==> src/rtl/fir_tap_sequencer_if.sv <==
// fir_tap_sequencer_if: sample-in, sample-out and shared-adder signals of the FIR tap sequencer
interface fir_tap_sequencer_if #(parameter int DW = 16);
  logic          in_valid;
  logic          in_ready;
  logic [DW-1:0] in_data;
  logic [DW-1:0] add_a;
  logic [DW-1:0] add_b;
  logic [DW-1:0] add_sum;
  logic          out_valid;
  logic          out_ready;
  logic [DW-1:0] out_data;
  logic          busy;
  modport master (
    input  in_valid, in_data, add_sum, out_ready,
    output in_ready, add_a, add_b, out_valid, out_data, busy
  );
  modport slave (
    output in_valid, in_data, add_sum, out_ready,
    input  in_ready, add_a, add_b, out_valid, out_data, busy
  );
endinterface

==> src/rtl/fir_tap_sequencer.sv <==


module fir_tap_sequencer #(
  parameter int DW  = 16,
  parameter int SH0 = 5,
  parameter int SH1 = 4,
  parameter int SH2 = 3,
  parameter int SH3 = 2,
  parameter int SH4 = 1
) (
  input logic clk,
  input logic rst,
  fir_tap_sequencer_if.master bus
);
  typedef enum logic [1:0] {IDLE, ACC, DONE} state_t;
  state_t        state;
  logic [DW-1:0] acc, tap, nxt_tap;
  logic [2:0]    k;
  logic [DW-1:0] d [5];
  assign bus.add_a = acc;
  assign bus.add_b = tap;
  // operand B for the following ACC cycle, indexed by the tap currently being added
  always_comb nxt_tap = k == 3'd1 ? d[2] >> SH2 : k == 3'd2 ? d[3] >> SH3 : d[4] >> SH4;
  always_ff @(posedge clk)
    if (rst) begin
      state <= IDLE;
      acc <= '0;
      tap <= '0;
      k <= '0;
      bus.in_ready <= 1'b1;
      bus.out_valid <= 1'b0;
      bus.out_data <= '0;
      bus.busy <= 1'b0;
      for (int i = 0; i < 5; i++) d[i] <= '0;
    end else
      case (state)
        IDLE:
          if (bus.in_valid) begin
            d[0] <= bus.in_data;
            for (int i = 1; i < 5; i++) d[i] <= d[i-1];
            acc <= bus.in_data >> SH0;
            tap <= d[0] >> SH1;
            k <= 3'd1;
            bus.in_ready <= 1'b0;
            bus.busy <= 1'b1;
            state <= ACC;
          end
        ACC: begin
          k <= k + 3'd1;
          if (k == 3'd4) begin
            bus.out_data <= bus.add_sum;
            bus.out_valid <= 1'b1;
            acc <= '0;
            tap <= '0;
            state <= DONE;
          end else begin
            acc <= bus.add_sum;
            tap <= nxt_tap;
          end
        end
        DONE:
          if (bus.out_ready) begin
            bus.out_valid <= 1'b0;
            bus.busy <= 1'b0;
            bus.in_ready <= 1'b1;
            state <= IDLE;
          end
        default: state <= IDLE;
      endcase
endmodule
==> src/flat_wrapper.sv <==
// flat-port wrapper written by rule: the top's interface ports become plain ports
module fir_tap_sequencer_flat 
#(
  parameter int DW  = 16,
  parameter int SH0 = 5,
  parameter int SH1 = 4,
  parameter int SH2 = 3,
  parameter int SH3 = 2,
  parameter int SH4 = 1
)
  (clk, rst, bus_in_valid, bus_in_data, bus_add_sum, bus_out_ready, bus_in_ready, bus_add_a, bus_add_b, bus_out_valid, bus_out_data, bus_busy);
  fir_tap_sequencer_if #(.DW(DW)) bus_i ();
  input logic clk;
  input logic rst;
  input wire logic [$bits(bus_i.in_valid)-1:0] bus_in_valid;
  input wire logic [$bits(bus_i.in_data)-1:0] bus_in_data;
  input wire logic [$bits(bus_i.add_sum)-1:0] bus_add_sum;
  input wire logic [$bits(bus_i.out_ready)-1:0] bus_out_ready;
  output wire logic [$bits(bus_i.in_ready)-1:0] bus_in_ready;
  output wire logic [$bits(bus_i.add_a)-1:0] bus_add_a;
  output wire logic [$bits(bus_i.add_b)-1:0] bus_add_b;
  output wire logic [$bits(bus_i.out_valid)-1:0] bus_out_valid;
  output wire logic [$bits(bus_i.out_data)-1:0] bus_out_data;
  output wire logic [$bits(bus_i.busy)-1:0] bus_busy;
  assign bus_i.in_valid = bus_in_valid;
  assign bus_i.in_data = bus_in_data;
  assign bus_i.add_sum = bus_add_sum;
  assign bus_i.out_ready = bus_out_ready;
  assign bus_in_ready = bus_i.in_ready;
  assign bus_add_a = bus_i.add_a;
  assign bus_add_b = bus_i.add_b;
  assign bus_out_valid = bus_i.out_valid;
  assign bus_out_data = bus_i.out_data;
  assign bus_busy = bus_i.busy;
  fir_tap_sequencer #(.DW(DW), .SH0(SH0), .SH1(SH1), .SH2(SH2), .SH3(SH3), .SH4(SH4)) u_core (.clk(clk), .rst(rst), .bus(bus_i));
endmodule
==> config.mk <==
export PLATFORM = ihp-sg13g2
export DESIGN_NAME = fir_tap_sequencer_flat
export DESIGN_NICKNAME = d
export VERILOG_FILES = /design/src/rtl/fir_tap_sequencer_if.sv /design/src/rtl/fir_tap_sequencer.sv /design/src/flat_wrapper.sv
export SDC_FILE = /design/constraint.sdc
export NUM_CORES = 1
export LEC_CHECK = 0
export BUFFER_PORTS_ARGS = -buffer_cell sg13g2_buf_2
export CORE_AREA = 20 20 168 171
export CTS_CLUSTER_SIZE = 5
export DETAILED_ROUTE_END_ITERATION = 10
export DIE_AREA = 0 0 188 191
export PLACE_DENSITY_LB_ADDON = 0.15
export REMOVE_ABC_BUFFERS = 1
export SYNTH_ARGS = -nofsm -noshare
export SYNTH_HDL_FRONTEND = slang
export SYNTH_SLANG_ARGS = --single-unit
export TNS_END_PERCENT = 5
==> constraint.sdc <==
create_clock -name clk -period 1 [get_ports clk]
set_input_delay 0.2 -clock clk [delete_from_list [all_inputs] [get_ports clk]]
set_output_delay 0.2 -clock clk [all_outputs]
set_load 0.05 [all_outputs]
==> ihp-sg13g2_excerpts/config.mk <==
# From ihp-sg13g2/config.mk (excerpt)
# The design's config.mk overrides what is set with ?=.
export DONT_USE_CELLS += \
sg13g2_lgcp_1 \
sg13g2_sighold \
sg13g2_slgcp_1 \
sg13g2_dfrbp_2
export MIN_ROUTING_LAYER    ?= Metal2
export MAX_ROUTING_LAYER    ?= Metal5
==> ihp-sg13g2_excerpts/tech.lef <==
# From ihp-sg13g2/lef/sg13g2_tech.lef (excerpt)
LAYER Metal2
  TYPE ROUTING ;
  DIRECTION VERTICAL ;
  PITCH 0.48 ;
  WIDTH 0.20 ;
END Metal2
LAYER Metal3
  TYPE ROUTING ;
  DIRECTION HORIZONTAL ;
  PITCH 0.42 ;
  WIDTH 0.20 ;
END Metal3
LAYER Metal4
  TYPE ROUTING ;
  DIRECTION VERTICAL ;
  PITCH 0.48 ;
  WIDTH 0.20 ;
END Metal4
LAYER Metal5
  TYPE ROUTING ;
  DIRECTION HORIZONTAL ;
  PITCH 0.42 ;
  WIDTH 0.20 ;
END Metal5
# From ihp-sg13g2/lef/sg13g2_stdcell.lef (excerpt)
SITE CoreSite
  CLASS CORE ;
  SIZE 0.48 BY 3.78 ;
END CoreSite
==> ihp-sg13g2_excerpts/setRC.tcl <==
# From ihp-sg13g2/setRC.tcl (excerpt)
# kohm/um and pF/um, for estimates until the routed wires are extracted.
set_layer_rc -layer Metal2 -resistance 2.53519E-03 -capacitance 1.69121E-04
set_layer_rc -layer Metal3 -resistance 1.54329E-03 -capacitance 1.82832E-04
set_layer_rc -layer Metal4 -resistance 6.31424E-04 -capacitance 1.66454E-04
set_layer_rc -layer Metal5 -resistance 6.84051E-04 -capacitance 8.57431E-05
set_wire_rc -signal -resistance 2.07259E-03 -capacitance 1.73072E-04
set_wire_rc -clock -resistance 2.48603E-03 -capacitance 1.44812E-04
==> ihp-sg13g2_excerpts/cells.lib <==
/* An excerpt, not the whole library; the values are those that the flow read. It holds, for a
   selection of cell families, the type with the most instances after synthesis of the first run. It
   also covers part of the worst setup path after synthesis of the first run. Some of that path's
   arcs have their delay table, with only the index points near the path's slews and loads. The
   other tables are samples, cut to their first index points. Everything else is left out. */
/* ihp-sg13g2/lib/sg13g2_stdcell_typ_1p20V_25C.lib */
library (sg13g2_stdcell_typ_1p20V_25C) {
  delay_model : table_lookup;
  capacitive_load_unit (1,pf);
  leakage_power_unit : "1pW";
  time_unit : "1ns";
  voltage_unit : "1V";
  nom_temperature : 25;
  nom_voltage : 1.2;
  operating_conditions (sg13g2_stdcell_typ_1p20V_25C) {
    process : 1;
    temperature : 25;
    voltage : 1.2;
  }
  lu_table_template (TIMING_DELAY_7x7ds1) {
    variable_1 : input_net_transition;
    variable_2 : total_output_net_capacitance;
  }
  power_lut_template (passive_POWER_7x1ds1) {
    variable_1 : input_transition_time;
  }
  cell (sg13g2_a21oi_1) {
    area : 9.072;
    cell_leakage_power : 114.477;
    pin (Y) {
      direction : "output";
      function : "!((A1*A2)+B1)";
      max_capacitance : 0.3;
      timing () {
        related_pin : "A2";
        timing_sense : negative_unate;
        timing_type : combinational;
        cell_fall (TIMING_DELAY_7x7ds1) {
          index_1 ("0.0186, 0.0966");
          index_2 ("0.001, 0.0234, 0.039");
          values ( \
            "0.0437264, 0.138243, 0.202253", \
            "0.0725252, 0.175583, 0.240124" \
          );
        }
      }
    }
    pin (A1) {
      direction : "input";
      capacitance : 0.00301392;
    }
    pin (A2) {
      direction : "input";
      capacitance : 0.00304949;
    }
    pin (B1) {
      direction : "input";
      capacitance : 0.00287829;
    }
  }
  cell (sg13g2_buf_16) {
    area : 45.36;
    pin (X) {
      direction : "output";
      function : "A";
      max_capacitance : 4.8;
      timing () {
        related_pin : "A";
        timing_sense : positive_unate;
        timing_type : combinational;
        cell_fall (TIMING_DELAY_7x7ds1) {
          index_1 ("0.0186, 0.0966");
          index_2 ("0.001, 0.3744");
          values ( \
            "0.0631229, 0.12956", \
            "0.100157, 0.167888" \
          );
        }
      }
    }
    pin (A) {
      direction : "input";
      capacitance : 0.0170499;
    }
  }
  cell (sg13g2_dfrbpq_1) {
    area : 48.9888;
    cell_leakage_power : 510.516;
    pin (Q) {
      direction : "output";
      function : "IQ";
      max_capacitance : 0.3;
      timing () {
        related_pin : "CLK";
        timing_sense : non_unate;
        timing_type : rising_edge;
        cell_fall (TIMING_DELAY_7x7ds1) {
          index_1 ("0.0186, 0.0966, 0.174");
          index_2 ("0.001, 0.0234");
          values ( \
            "0.154285, 0.209118", \
            "0.191894, 0.246853", \
            "0.217177, 0.272107" \
          );
        }
      }
    }
    pin (CLK) {
      direction : "input";
      capacitance : 0.00276968;
      internal_power () {
        rise_power (passive_POWER_7x1ds1) {
          index_1 ("0.0186, 0.0966");
          values ( \
            "0.0110468, 0.0106605" \
          );
        }
      }
    }
    pin (D) {
      direction : "input";
      capacitance : 0.00141962;
    }
    pin (RESET_B) {
      direction : "input";
      capacitance : 0.00508666;
    }
    ff (IQ,IQN) {
      clear : "RESET_B'";
      clocked_on : "CLK";
      next_state : "D";
    }
  }
  cell (sg13g2_nand2_1) {
    area : 7.2576;
    cell_leakage_power : 81.2456;
    pin (Y) {
      direction : "output";
      function : "!(A*B)";
      max_capacitance : 0.3;
    }
    pin (A) {
      direction : "input";
      capacitance : 0.00288593;
    }
    pin (B) {
      direction : "input";
      capacitance : 0.00297812;
    }
  }
  cell (sg13g2_nand2b_1) {
    area : 9.072;
    pin (Y) {
      direction : "output";
      function : "!(!A_N*B)";
      max_capacitance : 0.3;
      timing () {
        related_pin : "A_N";
        timing_sense : positive_unate;
        timing_type : combinational;
        cell_rise (TIMING_DELAY_7x7ds1) {
          index_1 ("0.0186, 0.0966, 0.174");
          index_2 ("0.001, 0.0234, 0.039");
          values ( \
            "0.0520899, 0.117563, 0.161084", \
            "0.0854411, 0.151485, 0.195193", \
            "0.106475, 0.173123, 0.216762" \
          );
        }
      }
    }
    pin (A_N) {
      direction : "input";
      capacitance : 0.00224218;
    }
    pin (B) {
      direction : "input";
      capacitance : 0.00302537;
    }
  }
}
=== Word level (Yosys, flattened, before mapping) ===
Memories as Yosys holds them, arrays and structs flattened.
Index checks and enable logic that the tools add are counted.

* Shift operators: 0
* Equality and inequality tests: 8
* Magnitude comparators: 0
* Reductions and logical operators: 9
* Bitwise gates (word level): 5
* Divide/modulo/power cells: 0
* $mul: 0
* Muxes and demuxes: 33
* Add/subtract/negate cells: 1

{| class="wikitable"
|+ Operators with widths
! kind !! number
|-
| 2-to-1 mux 16 bit || 10
|-
| one-hot mux 16 bit (2 select lines) || 2
|-
| 2-to-1 mux 15 bit || 1
|-
| 2-to-1 mux 1 bit || 11
|-
| AND reduction 3 bit || 3
|-
| 2-to-1 mux 2 bit || 3
|-
| one-hot mux 1 bit (2 select lines) || 3
|-
| one-hot mux 2 bit (3 select lines) || 1
|-
| one-hot mux 3 bit (2 select lines) || 1
|-
| nonzero test 2 bit || 3
|-
| OR 1 bit || 5
|-
| inequality test 2 bit (second input constant) || 2
|-
| AND reduction 2 bit || 2
|-
| adder 3 x 1 -> 3 bit (second input constant) || 1
|-
| equality test 3 x 1 -> 1 bit (second input constant) || 1
|-
| equality test 3 x 2 -> 1 bit (second input constant) || 1
|-
| equality test 3 bit (second input constant) || 1
|-
| 2-to-1 mux 3 bit || 1
|-
| equality test 2 x 1 -> 1 bit (second input constant) || 1
|-
| equality test 2 bit (second input constant) || 1
|-
| zero test 2 bit || 1
|-
| inequality test 2 x 1 -> 1 bit (second input constant) || 1
|}

* ROM bits: 0
* Input bits: 36
* Output and inout port bits: 51
* Flip-flop bits (word level): 56
* Bits in writable memories: 80
* Latch bits: 0
* Memories: 1

{| class="wikitable"
|+ Memories
! memory !! depth !! bits a word !! read ports !! clocked after Yosys merged registers in !! wr ports !! line !! source
|-
| u_core.d || 5 || 16 || 5 || 0 || 5 || fir_tap_sequencer.sv:19 || <nowiki>logic [DW-1:0] d [5];</nowiki>
|}

=== Logic depth before layout (Yosys ltp) ===
Gate-level depths: netlist of the first run.

* Depth in word-level cells: 5
* Mapped depth: 8

=== Least setup slack after synthesis of the first run ===
OpenSTA, ideal clock, no wires.

* Kind: reg2reg
* Start: register u_core.state[1]
* End: register, netlist name u_core.bus.out_data[13]
* Cell stages (with the launch flop): 7
* Data arrival time: 0.928 ns
* Required time: 0.874 ns
* Setup slack: -0.054 ns
* Library setup time: 0.126 ns
* Cells stage by stage: dfrbpq_1 -> buf_16 -> nand2b_2 -> nor3_2 -> buf_8 -> nand2b_1 -> a21oi_1

* Longest elaborated chain between the ends: 2

{| class="wikitable"
|+ Ends and longest elaborated chain
! item !! line !! source
|-
| start: declaration || fir_tap_sequencer.sv:16 || <nowiki>state_t state;</nowiki>
|-
| start signal: assignment || fir_tap_sequencer.sv:26 || <nowiki>state <= IDLE;</nowiki>
|-
| start signal: assignment || fir_tap_sequencer.sv:46 || <nowiki>state <= ACC;</nowiki>
|-
| start signal: assignment || fir_tap_sequencer.sv:55 || <nowiki>state <= DONE;</nowiki>
|-
| equality test 2 x 1 -> 1 bit || fir_tap_sequencer.sv:36 || <nowiki>case (state)</nowiki>
|-
| AND reduction 2 bit (no line) || -- ||
|}

No other way between the ends.
A chain may end at the register's enable or synchronous reset.

=== Worst setup path in the final report of the first run ===
* Start: register u_core.state[1]
* End: register, netlist name u_core.bus.out_data[15]

* Longest elaborated chain between the ends: 2

{| class="wikitable"
|+ Ends and longest elaborated chain
! item !! line
|-
| equality test 2 x 1 -> 1 bit || fir_tap_sequencer.sv:36
|-
| AND reduction 2 bit (no line) || --
|}

No other way between the ends.

=== Use of the excerpt's cells after synthesis of the first run ===
{| class="wikitable"
|+ Cells by type
! cell type !! number !! area (sq um)
|-
| nand2_1 || 170 || 1,233.8
|-
| a21oi_1 || 134 || 1,215.6
|-
| dfrbpq_1 || 130 || 6,368.5
|-
| nand2b_1 || 33 || 299.4
|-
| buf_16 || 1 || 45.4
|-
| other types (24) || 202 || 1,993.3
|-
| total || 670 || 11,156.1
|}

=== Worst setup path after synthesis of the first run, arc by arc ===
OpenSTA, ideal clock, no wires.

* Kind: reg2reg
* Launch clock arrival: 0.0000 ns

{| class="wikitable"
|+ Arcs
! cell type !! pins !! edges !! slew at the input (ns) !! fanout !! load capacitance (pF) !! arc delay (ns) !! output arrival (ns)
|-
| dfrbpq_1 || CLK to Q || rise to fall || 0.0000 || 1 || 0.0168 || 0.1839 || 0.1839
|-
| buf_16 || A to X || fall to fall || 0.0597 || 10 || 0.0272 || 0.0873 || 0.2712
|-
| nand2b_2 || A_N to Y || fall to fall || 0.0225 || 5 || 0.0250 || 0.1405 || 0.4117
|-
| nor3_2 || B to Y || fall to rise || 0.0873 || 7 || 0.0352 || 0.2422 || 0.6539
|-
| buf_8 || A to X || rise to rise || 0.2532 || 10 || 0.0293 || 0.1483 || 0.8022
|-
| nand2b_1 || A_N to Y || rise to rise || 0.0386 || 1 || 0.0031 || 0.0668 || 0.8690
|-
| a21oi_1 || A2 to Y || rise to fall || 0.0554 || 1 || 0.0014 || 0.0592 || 0.9282
|}

* Data arrival time: 0.9282 ns
* Required time: 0.8740 ns
* Setup slack: -0.0542 ns

==> results of run 1 <==
==> final cells by class <==
cell class	instances	share of cell area [%]
Sequential cell	130	40.8
Multi-Input combinational cell	458	26.4
Timing Repair Buffer	220	16.3
Clock buffer	49	9.63
Tie cell	131	6.08
Inverter	20	0.708
Clock inverter	2	0.0697
==> tightest hold or removal path: stages <==
cell	delay [ps]
buf_2	60
nand2_1	30
a21oi_1	50
==> Yosys cell counts, drive strengths merged <==
cell type	count
nand2	178
a21oi	137
dfrbpq	130
buf	60
nand2b	34
o21ai	34
inv	20
a22oi	18
nor2	15
and3	14
a221oi	13
nand3	3
nor2b	3
nor3	3
xnor2	2
a21o	1
mux2	1
nor4	1
tiehi	1
tielo	1
xor2	1
==> cells by family (layout without fill, tap and decap cells) <==
group,Yosys count,count (layout),share of synthesized area (%)
compound gates,203,203,17.6
xor+xnor,3,3,0.390
buf+inv,80,291,6.41
flops,130,130,57.1
mux,1,1,0.163
other cells,2,131,0.130
simple gates,251,251,18.2
==> sequential cells by signal (all words and copies together), names as in the netlist <==
name,cells
u_core.k,3
u_core.bus.add_b,15
u_core.state,2
u_core.bus.add_a,16
u_core.d,75
u_core.bus.out_valid,1
u_core.bus.busy,1
u_core.bus.in_ready,1
u_core.bus.out_data,16
==> worst paths after layout <==
| check | from | endpoint | slack [ps] | cells after the start |
|---|---|---|---|---|
| max | u_core.state[1] | u_core.bus.out_data[15] | -50 | 7 |
| min reg2reg | u_core.bus.add_b[13] | u_core.bus.add_b[13] | 290 | 2 |
| min | bus_in_data[1] | u_core.d[0][1] | 10 | 3 |
| max reg2reg | u_core.state[1] | u_core.bus.out_data[15] | -50 | 7 |
==> routing by layer <==
metal / track usage [%] / up-vias / wire [um]
Metal1: - / 2907 / -
Metal2: 21.5 / 2449 / 12300
Metal3: 14.0 / 134 / 10400
Metal4: 0.114 / 0 / 693
Metal5: 0 / - / 0
==> cell usage in the layout (no fill, tap or decap), drive strengths merged <==
| master | count |
|---|---|
| buf | 260 |
| nand2 | 178 |
| a21oi | 137 |
| tiehi | 130 |
| dfrbpq | 130 |
| o21ai | 34 |
| nand2b | 34 |
| inv | 22 |
| a22oi | 18 |
| nor2 | 15 |
| and3 | 14 |
| a221oi | 13 |
| dlygate4sd3 | 9 |
| nand3 | 3 |
| nor2b | 3 |
| nor3 | 3 |
| xnor2 | 2 |
| xor2 | 1 |
| mux2 | 1 |
| a21o | 1 |
| nor4 | 1 |
| tielo | 1 |
==> power groups by stage <==
stage / registers, mW / clock network (mW) / logic [mW]
floorplan: 7.50 / 0 / 0.344
global placement: 7.36 / 0 / 1.00
finish: 7.31 / 6.66 / 1.16
global route: 7.33 / 6.96 / 1.26
CTS: 7.31 / 6.71 / 1.06
detailed placement: 7.36 / 0 / 1.02
==> through the flow <==
step                      total power, mW  hold slack, ps  TNS [ps]  setup slack, ps  instance area [um2]
after floorplan                      7.84             250   -118720            -1380                11500
after global placement               8.36             277     -6710             -135                13500
after detailed placement             8.38             286     -8370             -200                13500
after CTS                            15.1         0.00902      -151            -14.7                15300
after global routing                 15.5            1.04     -5610            -97.4                15600
final                                15.1            12.9     -1020            -48.5                15600
==> what timing repair did <==
action                     CTS  global route
cloned                       0             0
hold endpoints to repair     4             8
resized for setup           21            37
setup buffers                4             6
setup endpoints to repair  114           122
hold buffers                 4             5
pin swaps                    7            10
==> metrics.txt, run 1 <==
max cap viols=0; clock root cell=buf_8; synth warn=1; CP dominant cell by count=buf_8; H-tree Lvls=5; fill count=slightly below 1000; via count=roughly 5500; Worst-Margin Slew=219 ps; Critical Path Start Type=register; pin count of the biggest net entering global routing=17; Max stage delay on crit path=between 150 and 200 ps; critical-path cell list=nand2b_2, buf_4, nor3_2, buf_8, buf_8, nand2b_1, a21oi_2; Tot GR Track Use=between 8 and 9%; DR DRC count=0; share of the synthesized area in the top cell type=57.1%; critical path class=reg -> reg; status=finished with violations; Critical Path RT=between 1000 and 1500 ps; Initial DRT Pass Iterations=5; failing checks=max-fanout violations, negative setup slack; fin. max-slew vios=0; nets=1046; Logic pwr share=7.7%; Num CTS Buffers=49; Layout Cells excl Fill=1010; Multi-input gate area=slightly above 0.004 mm2; Crit. End Element=register; Routability Congestion=0.562; drt total wl=23400 um; final worst path period share=105%; Die W=188 um; fmax=954 MHz; FF/Latch Area=around 0.0064 mm2; placed cell count=940; maximum vdd drop=0.0282 V; P_sw=2.67 mW; Worst slew margin=91.3%; power density over cell area=969 mW/mm2; post-synthesis sequential area ratio=57.1%; first-pass GRT wire length=36300 um; gr ovfl total=0; Net Sw Frac=17.7%; most area-consuming cells after synthesis=dfrbpq_1, nand2_1, a21oi_1; ANT cells=0; cells after synthesis=670; Leakage Power=a little over 500 nW; Die Area=~0.036 mm2; Hold Crit Class=in -> reg; post-layout util=71.7%; crit path max fanout=7; Synth Register Bits=130; internal power=around 12 mW; core area=0.0218 mm2; Sequential Power Share=48.3%; Yosys cell types=29; CTS tree=done; antenna violations before repair=0; First DRT Iteration DRCs=201; DP Wirelength=17500 um; Area growth, synth to finish=40.1%; Worst Skew=approximately 6.4 ps; Setup violations, final=51; Clk pwr share=a little over two fifths; Synth area leader=dfrbpq_1; mapped cell area=0.0112 mm2; slowest CP cell=dfrbpq_1; Final Hold Viols=0; Tmin final=1050 ps; Starting Density=51.2%; RSZ-0062 raised after global routing=yes; Post-DRT Antenna Nets=0; DR WL/cell=23.2 um; crit path DAT=1290 ps; worst path bufs/invs=3; share of cells above drive strength 1=approximately a quarter; Die Y=approximately 190 um; vias in the first global route=5624; CTS sink count=130; Final WS setup=-48.5 ps; clock buffer depth=3; IO Port Bufs=84; TAP cells=0; max-fanout violation count=1; IO Pins=87; worst skew pair latency=~360 ps; via-per-instance ratio=5.44; FP Rows=39; Avg Cell Area, Syn=16.7 um2; clk slew on worst S/H paths=about 20 ps; critical path's top delay family=simple AND/OR/NAND/NOR gates
Note: power is estimated with default switching activity, not from simulation.
==> run 2: changes to the inputs <==
--- a/config.mk
+++ b/config.mk
@@ -10,7 +10,7 @@
 export CTS_CLUSTER_SIZE = 5
 export DETAILED_ROUTE_END_ITERATION = 10
 export DIE_AREA = 0 0 188 191
-export PLACE_DENSITY_LB_ADDON = 0.15
+export PLACE_DENSITY = 0.86
 export REMOVE_ABC_BUFFERS = 1
 export SYNTH_ARGS = -nofsm -noshare
 export SYNTH_HDL_FRONTEND = slang
==> run 2 against run 1 <==
The run still ends with max-fanout violations, negative setup slack unresolved. Largest cell class unchanged. Sequential power hardly changed. Clock power increased by 2%. Total power rose by 1.0%. Highest routed layer is now Metal5. Register-to-register slack lost 50 ps. Count of clock-buffer cells in the layout is the same. First-iteration DRC count rose to 2.5 times the previous value. Critical endpoint is now u_core.bus.add_b[2]. Largest power group unchanged.
==> metrics.txt, run 2 (synthesized netlist as in run 1, its figures left out) <==
CTS tree=done; Final Hold Viols=0; fin. max-slew vios=0; Die W=188 um; clock root cell=buf_8; Worst-Margin Slew=245 ps; Tot GR Track Use=9.72%; max cap viols=0; Hold Crit Class=in -> reg; share of cells above drive strength 1=24.3%; post-layout util=~70%; power density over cell area=just under 1000 mW/mm2; FF-to-FF path depth=6; commonest non-fill, non-tap cell in the layout=nand2_1; Starting Density=51.2%; Initial DRT Pass Iterations=4; Routability Congestion=0.545; max-fanout violation count=1; Leakage Power=around 530 nW; Min Hold Slack=~11 ps; antenna violations before repair=0; maximum vdd drop=0.0196 V; DR WL/cell=28.2 um; worst skew pair latency=370 ps; fmax=a little over 900 MHz; Register-to-Register Setup Slack=-90 ps; First DRT Iteration DRCs=510; Tmin final=between 1000 and 1500 ps; IO Pins=87; drt total wl=28500 um; gr ovfl total=0; critical path class=reg -> reg; DP Wirelength=17300 um; Critical Path Start Type=register; final worst path period share=109%; Area growth, synth to finish=40.2%; clock buffer depth=3; Critical Path RT=1230 ps; FP Rows=39; Final WS setup=-93.8 ps; RSZ-0062 raised after global routing=yes; Layout Cells excl Fill=approximately 1000; core area=0.0218 mm2; Worst slew margin=90.2%; Post-DRT Antenna Nets=0; Setup violations, final=55; crit path max fanout=8; Biggest register=u_core.d; IO Port Bufs=between 80 and 90; max reg flops=75; Crit. End Element=register; Worst Skew=12.6 ps; H-tree Lvls=5; placed cell count=937; via count=between 6000 and 7000; ANT cells=0; status=finished with violations; via-per-instance ratio=6.04; CTS sink count=130; Num CTS Buffers=49; Final TNS setup=-1940 ps; Die Area=0.0359 mm2; fill count=866; nets=1045; DR DRC count=0; Die Y=191 um; first-pass GRT wire length=39900 um; clk slew on worst S/H paths=20 ps; Total Power=15.3 mW; Hold Path Depth=3; crit path DAT=~1300 ps; vias in the first global route=5717; failing checks=max-fanout violations, negative setup slack; TAP cells=0; pin count of the biggest net entering global routing=17; most frequent cells in the layout=nand2_1, tiehi, dfrbpq_1
-- run 2: path summary, 6_finish.rpt --
kind | from | endpoint
worst max-delay path | u_core.state[0] | u_core.bus.add_b[2]
worst min-delay path | bus_in_data[1] | u_core.d[0][1]
worst max register to register | u_core.state[0] | u_core.bus.add_b[2]
worst min register to register | u_core.d[1][3] | u_core.d[2][3]
-- run 2: layer usage --
layer | global-route usage (%) | wire, um | vias to the layer above
Metal4 | 0.416 | 2510 | 4
Metal5 | 0 | 40 | -
Metal2 | 26.6 | 15000 | 2807
Metal1 | - | - | 2927
Metal3 | 13.6 | 10900 | 356
-- run 2: power by group --
part	internal, mW	total [mW]	switching, mW
Sequential	7.25	7.32	0.0731
Combinational	0.462	1.21	0.750
Clock	4.74	6.76	2.01
-- run 2: final cells by class --
class                   count  area [um2]  share of cell area, %
flip-flops and latches    130        6370                   40.8
tie cells                 131         951                   6.08
clock inverters             2        10.9                 0.0696
multi-input cells         458        4160                   26.6
repair buffers            219        2530                   16.2
clock buffers              49        1500                   9.62
inverters                  20         112                  0.719
-- run 2: critical path, cell delays in order (launching register included) --
cell	delay [ps]
dfrbpq_2	200
buf_1	120
inv_2	90
buf_4	120
buf_1	100
a221oi_1	200
a21oi_1	130
-- run 2: through the flow --
step | worst slack [ps] | instance area [um2]
6_report | -93.8 | 15600
5_1_grt | -148 | 15600
4_1_cts | -47.8 | 15400
3_5_place_dp | -103 | 13500
3_3_place_gp | -52.1 | 13500
2_1_floorplan | -1380 | 11500
-- run 2: what timing repair did --
item,CTS,global route
setup buffers,8,4
pin swaps,12,13
resized for setup,38,40
endpoints found under the setup margin,105,126
hold buffers,8,3
endpoints found under the hold margin,8,3
==> run 3: changes to the inputs <==
--- a/config.mk
+++ b/config.mk
@@ -7,6 +7,7 @@
 export LEC_CHECK = 0
 export BUFFER_PORTS_ARGS = -buffer_cell sg13g2_buf_2
 export CORE_AREA = 20 20 168 171
+export CTS_BUF_LIST = sg13g2_buf_16
 export CTS_CLUSTER_SIZE = 5
 export DETAILED_ROUTE_END_ITERATION = 10
 export DIE_AREA = 0 0 188 191
==> run 3 against run 2 <==
The flow still finishes with violations (max-fanout violations, negative setup slack). Die area stayed put. First-iteration DRC count is 42% higher. Sequential share of layout area is 1.3 points lower. Cell area is 3.2% higher. Sequential cell count stayed put. Critical path type unchanged. Largest power group is now clock.
==> metrics.txt, run 3 (synthesized netlist as in run 1, its figures left out) <==
status=finished with violations; failing checks=max-fanout violations, negative setup slack; Critical Path RT=1130 ps; placed cell count=937; Logic pwr share=roughly 6.6%; share of cells above drive strength 1=25.1%; Tot GR Track Use=between 10% and 20%; Hold Crit Class=in -> reg; First DRT Iteration DRCs=725; Min Hold Slack=85.8 ps; gr ovfl total=0; pin count of the biggest net entering global routing=17; max cap viols=0; first-pass GRT wire length=45200 um; critical path class=reg -> reg; DR WL/cell=a little over 30 um; commonest non-fill, non-tap cell in the layout=nand2_1; fmax=876 MHz; critical-path cell list=nand2b_2, nor4_2, buf_4, a221oi_1, a21oi_1; hold-fix buffers at CTS=0; clock root cell=buf_16; Leakage Power=between 500 and 600 nW; Clk pwr share=52.9%; Final Cell Area=0.0161 mm2; Max stage delay on crit path=between 200 and 250 ps; max-fanout violation count=1; clock buffer depth=3; Crit. End Element=register; maximum vdd drop=0.0147 V; Tmin final=1140 ps; crit path max fanout=8; Setup violations, final=61; Multi-input gate area=around 0.0042 mm2; via count=~6400; slowest CP cell=nor4_2; nets=1036; DR DRC count=0; Worst-Margin Slew=266 ps; TAP cells=0; antenna violations before repair=0; Die Area=about 0.036 mm2; Critical Path Start Type=register; Post-DRT Antenna Nets=0; P_sw=about 3.3 mW; Final Hold Viols=0; RSZ-0062 raised after global routing=yes; Layout Cells excl Fill=1000; Biggest register=u_core.d; worst skew pair latency=290 ps; Final WS setup=-141 ps; CTS sink count=130; Num CTS Buffers=49; Initial DRT Pass Iterations=5; critical path's top delay family=simple AND/OR/NAND/NOR gates; Worst slew margin=89.4%; drt total wl=30900 um; final worst path period share=114%; Die W=188 um; Routability Congestion=0.545; IO Pins=87; Worst Skew=13.4 ps; IO Port Bufs=84; vias in the first global route=6104; Sequential Power Share=40.6%; max reg flops=75; CTS tree=done; worst path bufs/invs=1; FF/Latch Area=0.00637 mm2; ANT cells=0; power density over cell area=1120 mW/mm2; dpl cell area=~0.013 mm2; FP Rows=39; Area growth, synth to finish=44.7%; core area=0.0218 mm2; Net Sw Frac=18.3%; most frequent cells in the layout=nand2_1, tiehi, dfrbpq_1; clk slew on worst S/H paths=around 20 ps; via-per-instance ratio=6.38; fin. max-slew vios=0; Starting Density=51.2%; H-tree Lvls=5; fill count=790; Die Y=191 um; internal power=14.8 mW; crit path DAT=1270 ps; DP Wirelength=17300 um
-- run 3: tightest hold or removal path, delay by kind of cell --
family                 cells  cell delay [ps]
AOI/OAI and AO/OA          1               40
buffers and inverters      1               70
and+or+nand+nor            1               30
-- run 3: layer usage --
layer / up-vias / track usage [%] / routed length [um]
Metal5: - / 0 / 54
Metal3: 504 / 15.0 / 11800
Metal2: 2980 / 30.4 / 15300
Metal4: 11 / 1.77 / 3800
Metal1: 2889 / - / -
-- run 3: path summary, 6_finish.rpt --
path                   startpoint                      end  slack (ps)  depth (start not counted)
setup / recovery  u_core.state[1]      u_core.bus.add_b[0]        -140                          5
hold / removal    bus_add_sum[14]  u_core.bus.out_data[14]          90                          3
setup reg to reg  u_core.state[1]      u_core.bus.add_b[0]        -140                          5
hold reg to reg    u_core.d[0][1]           u_core.d[1][1]         290                          2
-- run 3: repair_timing --
item                       in CTS  in global routing
setup endpoints to repair     113                126
setup buffers                   7                  5
resized for setup              63                 16
cloned                          0                  0
hold endpoints to repair        0                  0
pin swaps                      13                  6
-- run 3: layout make-up --
class / count / area share [%]
flip-flops and latches: 130 / 39.5
repair buffers: 210 / 14.0
clock buffers: 49 / 13.8
clock inverters: 2 / 0.0674
tie cells: 131 / 5.89
multi-input cells: 458 / 26.1
inverters: 20 / 0.697
-- run 3: through the flow --
stage	total power [mW]	TNS (ps)	setup slack, ps	utilization, %
5_1_grt	18.4	-8560	-190	74.1
4_1_cts	17.9	-580	-51.6	73.6
3_5_place_dp	8.38	-3470	-103	61.8
2_1_floorplan	7.84	-118720	-1380	-
6_report	18.1	-2640	-141	74.1
3_3_place_gp	8.35	-1050	-52.1	61.7
-- run 3: power by group through the flow --
stage,combinational (mW),clock (mW),sequential [mW]
global route,1.26,9.84,7.34
global placement,0.988,0,7.36
CTS,1.11,9.48,7.33
finish,1.19,9.56,7.33
detailed placement,1.01,0,7.37
floorplan,0.344,0,7.50
